==> src/rtl/almacen_pkg.sv <==
// Shared definitions for the warehouse carriage plant emulator.
// Defaults are reused by the sequencer benches.
package almacen_pkg;

  typedef enum logic [1:0] {
    ST_IDLE  = 2'd0,
    ST_FWD   = 2'd1,
    ST_REV   = 2'd2,
    ST_FAULT = 2'd3
  } state_t;

  localparam int DEF_PRESCALE = 1000;
  localparam int DEF_POS_MAX  = 15;
  localparam int DEF_POS_W    = 4;

endpackage

==> src/rtl/almacen_tick.sv <==
// Prescale counter for carriage stepping.
// Emits a one-cycle step pulse on the last count.
module almacen_tick
  import almacen_pkg::*;
#(
  parameter int PRESCALE = DEF_PRESCALE
) (
  input  logic clk,
  input  logic rst_n,
  input  logic clr,
  input  logic en,
  output logic step
);

  localparam int CW = $clog2(PRESCALE);

  logic [CW-1:0] cnt;
  logic          last;

  assign last = (cnt == CW'(PRESCALE - 1));
  assign step = en && last;

  // count while enabled, wrap on step, clear on request
  always_ff @(posedge clk or negedge rst_n) begin
    if (!rst_n) begin
      cnt <= '0;
    end else if (clr || step) begin
      cnt <= '0;
    end else if (en) begin
      cnt <= cnt + CW'(1);
    end
  end

endmodule

==> src/rtl/almacen_planta.sv <==
// Carriage plant emulator: turns A/C drive commands into
// a track position and S1/S2 limit sensors, latching faults.
module almacen_planta
  import almacen_pkg::*;
#(
  parameter int PRESCALE = DEF_PRESCALE,
  parameter int POS_MAX  = DEF_POS_MAX,
  parameter int POS_W    = DEF_POS_W
) (
  input  logic             clk,
  input  logic             rst_n,
  input  logic             A,
  input  logic             C,
  input  logic             fault_clr,
  output logic             S1,
  output logic             S2,
  output logic [POS_W-1:0] pos,
  output logic             moving,
  output logic             fault
);

  localparam logic [POS_W-1:0] PMAX = POS_W'(POS_MAX);

  state_t           state;
  state_t           nxt_state;
  logic [POS_W-1:0] nxt_pos;
  logic             move_ok;
  logic             step;

  // still commanded in the current travel direction
  assign move_ok = ((state == ST_FWD) && A && !C)
                || ((state == ST_REV) && C && !A);

  almacen_tick #(
    .PRESCALE(PRESCALE)
  ) u_tick (
    .clk  (clk),
    .rst_n(rst_n),
    .clr  (!move_ok),
    .en   (move_ok),
    .step (step)
  );

  // next state and position; conflict beats everything else
  always_comb begin
    nxt_state = state;
    nxt_pos   = pos;
    if ((state != ST_FAULT) && A && C) begin
      nxt_state = ST_FAULT;
    end else begin
      unique case (state)
        ST_IDLE: begin
          if (A && (pos < PMAX)) begin
            nxt_state = ST_FWD;
          end else if (C && (pos != '0)) begin
            nxt_state = ST_REV;
          end
        end
        ST_FWD: begin
          if (!move_ok) begin
            nxt_state = ST_IDLE;
          end else if (step) begin
            nxt_pos = pos + POS_W'(1);
            if (nxt_pos == PMAX) nxt_state = ST_IDLE;
          end
        end
        ST_REV: begin
          if (!move_ok) begin
            nxt_state = ST_IDLE;
          end else if (step) begin
            nxt_pos = pos - POS_W'(1);
            if (nxt_pos == '0) nxt_state = ST_IDLE;
          end
        end
        ST_FAULT: begin
          if (fault_clr && !A && !C) nxt_state = ST_IDLE;
        end
      endcase
    end
  end

  // state, position and registered sensor/status outputs
  always_ff @(posedge clk or negedge rst_n) begin
    if (!rst_n) begin
      state  <= ST_IDLE;
      pos    <= '0;
      S1     <= 1'b0;
      S2     <= 1'b1;
      moving <= 1'b0;
      fault  <= 1'b0;
    end else begin
      state  <= nxt_state;
      pos    <= nxt_pos;
      S1     <= (nxt_pos == PMAX);
      S2     <= (nxt_pos == '0);
      moving <= (nxt_state == ST_FWD)
             || (nxt_state == ST_REV);
      fault  <= (nxt_state == ST_FAULT);
    end
  end

endmodule

==> config.mk <==
export PLATFORM = ihp-sg13g2
export DESIGN_NAME = almacen_planta
export DESIGN_NICKNAME = d
export VERILOG_FILES = /design/src/rtl/almacen_pkg.sv /design/src/rtl/almacen_tick.sv /design/src/rtl/almacen_planta.sv
export SDC_FILE = /design/constraint.sdc
export NUM_CORES = 1
export LEC_CHECK = 0
export BUFFER_PORTS_ARGS = -buffer_cell sg13g2_buf_2
export CAP_MARGIN = 20
export CORE_ASPECT_RATIO = 1.1
export CORE_MARGIN = 25
export CORE_UTILIZATION = 40
export CTS_CLUSTER_SIZE = 4
export DETAILED_ROUTE_END_ITERATION = 6
export PLACE_DENSITY = 0.59
export SYNTH_ARGS = -nofsm -noshare
export SYNTH_HDL_FRONTEND = slang
export SYNTH_SLANG_ARGS = --single-unit
==> constraint.sdc <==
create_clock -name clk -period 1.7 [get_ports clk]
set_input_delay 0.255 -clock clk [delete_from_list [all_inputs] [get_ports clk]]
set_output_delay 0.255 -clock clk [all_outputs]
set_load 0.05 [all_outputs]
==> results.toml, run 1 <==
[final_layout]
area_growth_pct = 8.773
final_cell_mix = "20 x dfrbpq_1, 17 x buf_2, 13 x nor2_1"
diodes = 0
stdcell_count = 134
final_util_pct = 47.10
n_fill_cell = 282
final_nets = 141
final_common_cell = "dfrbpq_1"
drive_above_1_share_pct = 15.67

[clock_network]
cts_made_buffers = 5
cts_resized = 0
cts_setup_buffers = 0
cts_sinks = 20
hold_buffers = 0
cts_buffer_depth = 2
clk_pin_slew_ps = 60
cts_tree = "done"
clockRootBuffer = "buf_2"
clock_latency_ps = 190
cts_max_level = 2

[yosys]
synth_nets = 119
synth_cell_types = 28
avgSynthCellArea_um2 = 16.87
ys_warn_count = 1
yosysSeqAreaShare_pct = 50.95
netlist_instances = 114
ys_seq_elements = 20
synth_area_mm2 = 0.001923

[detailed_routing]
wl_per_cell_um = 22.01
metal3_length_um = 1267
drt_iter0_markers = 76
top_layer_used = "Metal4"
drtAntennaViolNets = 0
viasPerCell = 6.127
routed_wl_um = 2950
metal4_length_um = 2
drcViolationCount = 0
metal2_length_um = 1679
vias = 821
drt_pre_antenna_iters = 4

[power_and_ir_drop]
cellLeakagePower_nw = 149.6
ir_drop_v = 0.002118
total_power_mw = 0.9416
p_per_area_mw_per_mm2 = 450.1

[place]
gp_congestion = 0.4671
port_buffers = 12
place_inst = 129
hpwl_um = 2300

[flow_run]
maxCapViolCount = 0

[global_route]
grt_overflow = 0
grt_pass1_vias = 889
grt_max_degree = 9
antenna_found_initial = 0
gr-usage-all-layers_pct = 3.084
grt_pass1_wl_um = 4939

[timing]
finalHoldWorstSlack_ps = 288.0
hold_viol = 0
slew_headroom_pct = 87.07
fin_tns_setup_ps = 0
drv_fanout = 0
period_needed_ps = 1299
tightest_slew_ps = 324.1
fin_skew_ps = 4.446
drv_slew = 0
setup_violations = 0
rsz0062_at_grt = "no"
fin_crit_sh_pct = 76.41
max_freq_mhz = 769.9

[setup_path]
cp_max_fo = 5
rrSetupSlack_ps = 400
critPathKind = "reg -> reg"
crit_start = "u_tick.cnt[0]$_DFF_PN0_"
reg2reg_depth = 6
r2r_end = "S1$_DFF_PN0_"
rr_startpoint = "u_tick.cnt[0]$_DFF_PN0_"
crit_path_end_kind = "flop"
worstPathRequired_ps = 1760
start_kind = "flop"
critPathCapture = "S1$_DFF_PN0_"
cp_data_arrival_time_ps = 1360

[hold_path]
worstHoldPathType = "in -> async"

[floorplan]
coreArea_mm2 = 0.004442
ioPinCount = 13
initial_core_util_pct = 43.30
die_w_um = 116.1
n_tap_cell = 0
fp-row-count = 18
chipHeight_um = 122.7
dieArea_mm2 = 0.01425

[outcome]
status = "finished, final reports clean"
-- worst min-delay path by stage --
stage | slack [ps] | to | from
after floorplan | 270 | u_tick.cnt[0]$_DFF_PN0_ | u_tick.cnt[0]$_DFF_PN0_
after CTS | 280 | S2$_DFF_PN1_ | rst_n
after global placement | 290 | u_tick.cnt[0]$_DFF_PN0_ | u_tick.cnt[0]$_DFF_PN0_
final | 290 | S2$_DFF_PN1_ | rst_n
after global routing | 270 | S2$_DFF_PN1_ | rst_n
after detailed placement | 290 | u_tick.cnt[0]$_DFF_PN0_ | u_tick.cnt[0]$_DFF_PN0_
-- routing by layer --
metal / up-vias / global-route usage (%)
Metal5: - / 0
Metal4: 0 / 0
Metal3: 2 / 4.910
Metal2: 376 / 7.729
Metal1: 443 / -
-- cells by family (layout without fill, tap and decap cells) --
group,after synthesis,count (layout),synth area share [%]
and+or+nand+nor,57,57,27.08
DFF,20,20,50.95
AOI/OAI and AO/OA,13,13,7.257
xor gates and xnor gates,13,13,9.812
buffers and inverters,9,29,3.019
muxes,2,2,1.887
-- power by group --
part / internal, mW / total [mW] / switching [mW]
clock: 0.0585 / 0.154 / 0.0957
combinational: 0.0425 / 0.111 / 0.0689
sequential: 0.662 / 0.676 / 0.0142
-- sequential cells by signal, indices dropped and copies added, names as in the netlist --
name,cells
S1,1
S2,1
fault,1
moving,1
pos,4
state,2
u_tick.cnt,10
-- synthesized netlist by cell type --
cell type,count,share of area (%)
dfrbpq_1,20,51
nor2_1,13,4.9
nand2_1,9,3.4
inv_1,8,2.3
xnor2_1,7,5.3
nand3_1,6,2.8
xor2_1,6,4.5
a22oi_1,4,2.3
and2_1,4,1.9
nor2b_1,4,1.9
nor3_1,4,1.9
a21oi_1,3,1.4
nand2b_1,3,1.4
nand3b_1,3,2.0
o21ai_1,3,1.4
a221oi_1,2,1.5
mux2_1,2,1.9
nand4_1,2,1.1
nor2b_2,2,1.3
a21o_1,1,0.66
and3_1,1,0.66
and3_2,1,0.66
and4_1,1,0.75
buf_4,1,0.75
nor2_2,1,0.57
nor4_1,1,0.57
or2_1,1,0.47
or4_1,1,0.75
-- area by class of cell --
cell class,instances,area [um2],share of cell area [%]
timing repair buffer,16,137.9,6.591
multi-input combinational,85,885.4,42.32
clock buffer,5,45.36,2.168
sequential,20,979.8,46.83
inverter,8,43.55,2.082
-- critical path: stages, from the launching register on --
cell      delay [ps]
dfrbpq_1         220
and3_2           190
nand4_1          250
buf_1            160
nor3_1           130
xnor2_1          110
a21oi_1          100
-- stage by stage --
stage | setup WS, ps | cell area (um2)
floorplan | 564.2 | 1923
global placement | 401.9 | 2047
detailed placement | 425.1 | 2047
CTS | 399.9 | 2092
global route | 257.9 | 2092
finish | 401.1 | 2092
(Power assumes the default switching activity.)
==> inputs of run 2 (changes only) <==
--- a/config.mk
+++ b/config.mk
@@ -5,6 +5,7 @@
 export SDC_FILE = /design/constraint.sdc
 export NUM_CORES = 1
 export LEC_CHECK = 0
+export ABC_AREA = 1
 export BUFFER_PORTS_ARGS = -buffer_cell sg13g2_buf_2
 export CAP_MARGIN = 20
 export CORE_ASPECT_RATIO = 1.1
==> constraint.sdc (replaced) <==
create_clock -name clk -period 1.35 [get_ports clk]
set_input_delay 0.2025 -clock clk [delete_from_list [all_inputs] [get_ports clk]]
set_output_delay 0.2025 -clock clk [all_outputs]
set_load 0.05 [all_outputs]
==> run 2 against run 1 <==
Wire length grew 17%. First-iteration DRC count shrank 36%. Utilization shrank 0.75 points. Final cell count grew 27%. Clock-buffer cell count is the same. Register-to-register slack lost 270 ps. Power grew 55%. Sequential cell count is the same. Die area grew 3.2%. Cell area grew 6.9%. Via count grew 24%. Clock power grew 73%. Critical path type unchanged. Critical endpoint unchanged. Largest cell class unchanged.
==> results.toml, run 2 <==
[clock_network]
hold_buffers = 0
cts_buffer_depth = 2
clk_pin_slew_ps = 40
cts_max_level = 2
cts_made_buffers = 5
clock_latency_ps = 190
cts_sinks = 20
clockRootBuffer = "buf_4"
cts_tree = "done"

[yosys]
synth_commonest_cells = "28 x nand2_1, 28 x nor2_1, 20 x dfrbpq_1"
ys_warn_count = 1
yosysSeqAreaShare_pct = 48.30
synth.top_cell.area_share_pct = 48.30
synth_area_mm2 = 0.002028
synth_cell_types = 19
avgSynthCellArea_um2 = 13.61
yosysTopAreaCell = "dfrbpq_1"
yosys_most_used_dff = "dfrbpq_1"
ys_seq_elements = 20
ys_top_cells_by_area = "dfrbpq_1 48%, nand2_1 10%, nor2_1 10%, nand3_1 7.6%, inv_1 5.1%"
netlist_instances = 149
synth_nets = 154

[timing]
hold_viol = 0
setup_violations = 0
rsz0062_at_grt = "no"
fin_tns_setup_ps = 0
drv_fanout = 0
period_needed_ps = 1221
max_freq_mhz = 818.9
fin_skew_ps = 3.878
tightest_slew_ps = 256.9
slew_headroom_pct = 89.75
fin_crit_sh_pct = 90.45
drv_slew = 0

[floorplan]
die_w_um = 117.9
n_tap_cell = 0
initial_core_util_pct = 42.03
chipHeight_um = 124.7
coreArea_mm2 = 0.004826
ioPinCount = 13
dieArea_mm2 = 0.01470
fp-row-count = 19

[hold_path]
worstHoldPathType = "in -> async"

[final_layout]
final_common_cell = "nor2_1"
top_register = "u_tick.cnt"
drive_above_1_share_pct = 19.41
area_growth_pct = 10.29
stdcell_count = 170
reg_top3 = "u_tick.cnt (10), pos (4), state (2)"
n_fill_cell = 301
seqCellArea_um2 = 981.6
diodes = 0
final_cell_mix = "28 x nor2_1, 25 x nand2_1, 19 x dfrbpq_1, 19 x inv_1, 17 x nand3_1"
final_nets = 177
largest_reg_flops = 10
multi_input_area_um2 = 914.5
final_util_pct = 46.35

[outcome]
status = "finished, final reports clean"

[detailed_routing]
vias = 1014
drcViolationCount = 0
routed_wl_um = 3460
viasPerCell = 5.965
drt_iter0_markers = 49
drtAntennaViolNets = 0
drt_pre_antenna_iters = 4
wl_per_cell_um = 20.35

[global_route]
grt_overflow = 0
grt_max_degree = 9
grt_pass1_wl_um = 5205
antenna_found_initial = 0
grt_pass1_vias = 921
gr-usage-all-layers_pct = 3.185

[setup_path]
path_common_cell = "nand2_2"
start_kind = "flop"
crit_path_top_delay_cell = "dfrbpq_1"
worstPathRequired_ps = 1420
crit_path_end_kind = "flop"
path_cells = "inv_2 -> nand3_1 -> nand2_1 -> nand2_2 -> nor2_2 -> nand3_1 -> nand2_2 -> nand2_2 -> nand2_2 -> nor2b_2"
cp_data_arrival_time_ps = 1290
max_stage_delay_ps = 200
critPathKind = "reg -> reg"
cp_max_fo = 8
reg2reg_depth = 10

[power_and_ir_drop]
total_power_mw = 1.461
p_per_area_mw_per_mm2 = 653.1
cellLeakagePower_nw = 168.6
ir_drop_v = 0.008781

[place]
hpwl_um = 2714
place_inst = 164
gp_congestion = 0.4728
port_buffers = 12

[flow_run]
maxCapViolCount = 0
## run 2: through the flow
stage                     hold slack (ps)  setup slack (ps)  cell area (um2)
after floorplan                     259.0             264.2             2029
after global placement              283.8             114.8             2143
after detailed placement            286.3             84.68             2143
after CTS                           221.2             103.8             2215
after global routing                221.7             2.648             2237
final                               224.4             128.9             2237
## run 2: critical path: cells and delay by family, from the launching register on
kind / cells / cell delay (ps)
buffers and inverters: 1 / 50
flip-flops: 1 / 200
AND/OR/NAND/NOR: 9 / 850
## run 2: final cells by class
cell class	instances	share of cell area, %
Multi-Input combinational cell	107	40.88
Timing Repair Buffer	17	6.569
Sequential cell	20	43.88
Clock buffer	5	3.244
Inverter	21	5.434
## run 2: worst paths after layout
path | startpoint | endpoint | slack [ps]
min reg2reg | u_tick.cnt[0]$_DFF_PN0_ | u_tick.cnt[0]$_DFF_PN0_ | 290
min in group clk | C | state[0]$_DFF_PN0_ | 270
min | rst_n | u_tick.cnt[4]$_DFF_PN0_ | 220
max in group asynchronous | rst_n | S2$_DFF_PN1_ | 800
max | state[0]$_DFF_PN0_ | S1$_DFF_PN0_ | 130
max reg2reg | state[0]$_DFF_PN0_ | S1$_DFF_PN0_ | 130
## run 2: repair_timing
item / in CTS / in global routing
setup buffers: 0 / 1
setup endpoints to repair: 0 / 3
resized for setup: 0 / 5
## run 2: kinds of logic (layout without fill, tap and decap cells)
logic type	after synthesis	after routing	share of synthesized area, %
DFF	20	20	48.30
and+or+nand+nor	102	102	42.31
buffers and inverters	22	43	7.156
AOI/OAI and AO/OA	5	5	2.236
## run 2: power breakdown
group	switching, mW	total (mW)	internal, mW
Combinational	0.195	0.276	0.0812
Sequential	0.0277	0.918	0.890
Clock	0.130	0.267	0.136
Total	0.353	1.46	1.11
## run 2: routing by layer
layer / global-route usage [%] / wire length (um) / part of all wire, % / vias up
Metal1: - / - / - / 535
Metal5: 0 / 8 / 0.23 / -
Metal3: 4.574 / 1297 / 37 / 35
Metal4: 0 / 192 / 5.5 / 2
Metal2: 8.645 / 1962 / 57 / 442
==> inputs of run 3 (changes only) <==
--- a/config.mk
+++ b/config.mk
@@ -8,12 +8,14 @@
 export ABC_AREA = 1
 export BUFFER_PORTS_ARGS = -buffer_cell sg13g2_buf_2
 export CAP_MARGIN = 20
+export CELL_PAD_IN_SITES_DETAIL_PLACEMENT = 0
+export CELL_PAD_IN_SITES_GLOBAL_PLACEMENT = 1
 export CORE_ASPECT_RATIO = 1.1
 export CORE_MARGIN = 25
 export CORE_UTILIZATION = 40
 export CTS_CLUSTER_SIZE = 4
 export DETAILED_ROUTE_END_ITERATION = 6
-export PLACE_DENSITY = 0.59
+export PLACE_DENSITY = 0.74
 export SYNTH_ARGS = -nofsm -noshare
 export SYNTH_HDL_FRONTEND = slang
 export SYNTH_SLANG_ARGS = --single-unit
==> run 3 against run 2 <==
Critical path depth is 3 higher. Die area is the same. First-iteration DRC count up 14%. Utilization is 0.56 points higher. Final cell count rose by 1.8%. Sequential share of layout area decreased by 0.61 points. Clock skew fell by 1.9 ps. Critical path type unchanged. Highest routed layer is now Metal4.
==> results.toml, run 3 (synthesis results as in run 2) <==
[clock_network]
clk_pin_slew_ps = 40
clockRootBuffer = "buf_4"
cts_tree = "done"
cts_sinks = 20
cts_max_level = 2
cts_buffer_depth = 2
clock_latency_ps = 180
cts_made_buffers = 5
cts_setup_buffers = 0

[timing]
tightest_slew_ps = 224.7
setup_violations = 0
period_needed_ps = 1228
hold_viol = 0
setup_slack_ps = 122.2
rsz0062_at_grt = "no"
slew_headroom_pct = 91.04
finalHoldWorstSlack_ps = 231.2
max_freq_mhz = 814.5
fin_crit_sh_pct = 90.95
drv_slew = 0
drv_fanout = 0
fin_skew_ps = 2.015
fin_tns_setup_ps = 0

[place]
port_buffers = 12
hpwl_um = 2710
place_inst = 168
placed_area_mm2 = 0.002188
pre_cts_ws_ps = 81.52
gp_congestion = 0.4775

[floorplan]
coreArea_mm2 = 0.004826
fp-row-count = 19
ioPinCount = 13
die_w_um = 117.9
dieArea_mm2 = 0.01470
initial_core_util_pct = 42.03
chipHeight_um = 124.7
n_tap_cell = 0

[detailed_routing]
top_layer_used = "Metal4"
metal2_length_um = 1994
drcViolationCount = 0
vias = 965
drtAntennaViolNets = 0
wl_per_cell_um = 18.82
drt_pre_antenna_iters = 4
routed_wl_um = 3256
viasPerCell = 5.578
drt_iter0_markers = 56
metal3_length_um = 1247
metal4_length_um = 14

[power_and_ir_drop]
total_power_mw = 1.439
seq_power_share_pct = 63.6
p_switching_mw = 0.3333
cellLeakagePower_nw = 167.3
ir_drop_v = 0.004702
p_per_area_mw_per_mm2 = 635.7
pwr-share-clk_pct = 17.7
cellInternalPower_mw = 1.106
p_sw_share_pct = 23.15
power_frac_comb_pct = 18.8

[setup_path]
rr_startpoint = "u_tick.cnt[4]$_DFF_PN0_"
start_kind = "flop"
cp_max_fo = 7
cp_data_arrival_time_ps = 1290
worstPathRequired_ps = 1420
crit_start = "u_tick.cnt[4]$_DFF_PN0_"
crit_path_end_kind = "flop"
critPathKind = "reg -> reg"

[final_layout]
top_register = "u_tick.cnt"
final_nets = 180
fin_area_mm2 = 0.002264
largest_reg_flops = 10
final_util_pct = 46.92
area_growth_pct = 11.63
drive_above_1_share_pct = 17.34
final_cell_mix = "28 x nand2_1, 27 x nor2_1, 20 x dfrbpq_1"
final_common_cell = "nand2_1"
diodes = 0
stdcell_count = 173
reg_top3 = "u_tick.cnt (10), pos (4), state (2)"

[global_route]
gr-usage-all-layers_pct = 3.234
grt_max_degree = 9
grt_pass1_vias = 955
grt_overflow = 0
antenna_found_initial = 0
grt_pass1_wl_um = 5284

[flow_run]
maxCapViolCount = 0

[outcome]
status = "finished, final reports clean"

[hold_path]
worstHoldPathType = "in -> async"
run 3: final timing paths:
path                                                end  slack (ps)  cells after the start
worst min register to register  u_tick.cnt[0]$_DFF_PN0_         290                      1
max in group asynchronous                  S1$_DFF_PN0_         830                      2
worst min-delay path                   moving$_DFF_PN0_         230                      1
worst max-delay path                       S1$_DFF_PN0_         120                     13
worst max register to register             S1$_DFF_PN0_         120                     13
min in group clk                     state[1]$_DFF_PN0_         280                      4
run 3: power groups by stage:
stage	Clock [mW]	Sequential (mW)	Combinational [mW]
2_1_floorplan	0	0.965	0.150
3_3_place_gp	0	0.923	0.271
3_5_place_dp	0	0.923	0.274
4_1_cts	0.265	0.914	0.275
5_1_grt	0.284	0.918	0.305
6_report	0.254	0.915	0.270
run 3: layer usage:
layer / track usage (%) / vias to the layer above
Metal1: - / 536
Metal2: 9.183 / 421
Metal3: 4.331 / 8
Metal4: 0 / 0
Metal5: 0 / -
run 3: final cells by class:
cell class | instances | area [um2]
clock buffer | 5 | 72.58
multi-input combinational | 107 | 907.2
sequential | 20 | 979.8
timing repair buffer | 20 | 183.3
fill | 300 | 2562
inverter | 21 | 121.6
run 3: timing repair:
action                     4_1_cts  5_1_grt
gates resized for setup          0        1
setup endpoints to repair        0        1
hold buffers                     0        0
run 3: critical path, stage by stage, from the launching register on:
cell and delay (ps):
dfrbpq_1 180, inv_1 50, nand2_1 70, nor2b_1 70, nand3_1 100, nor2_2 110, buf_8 100, buf_1 80
nand2_1 50, nand2_1 40, nand2_1 50, nand2_1 60, nand3_1 90, nor2b_2 50
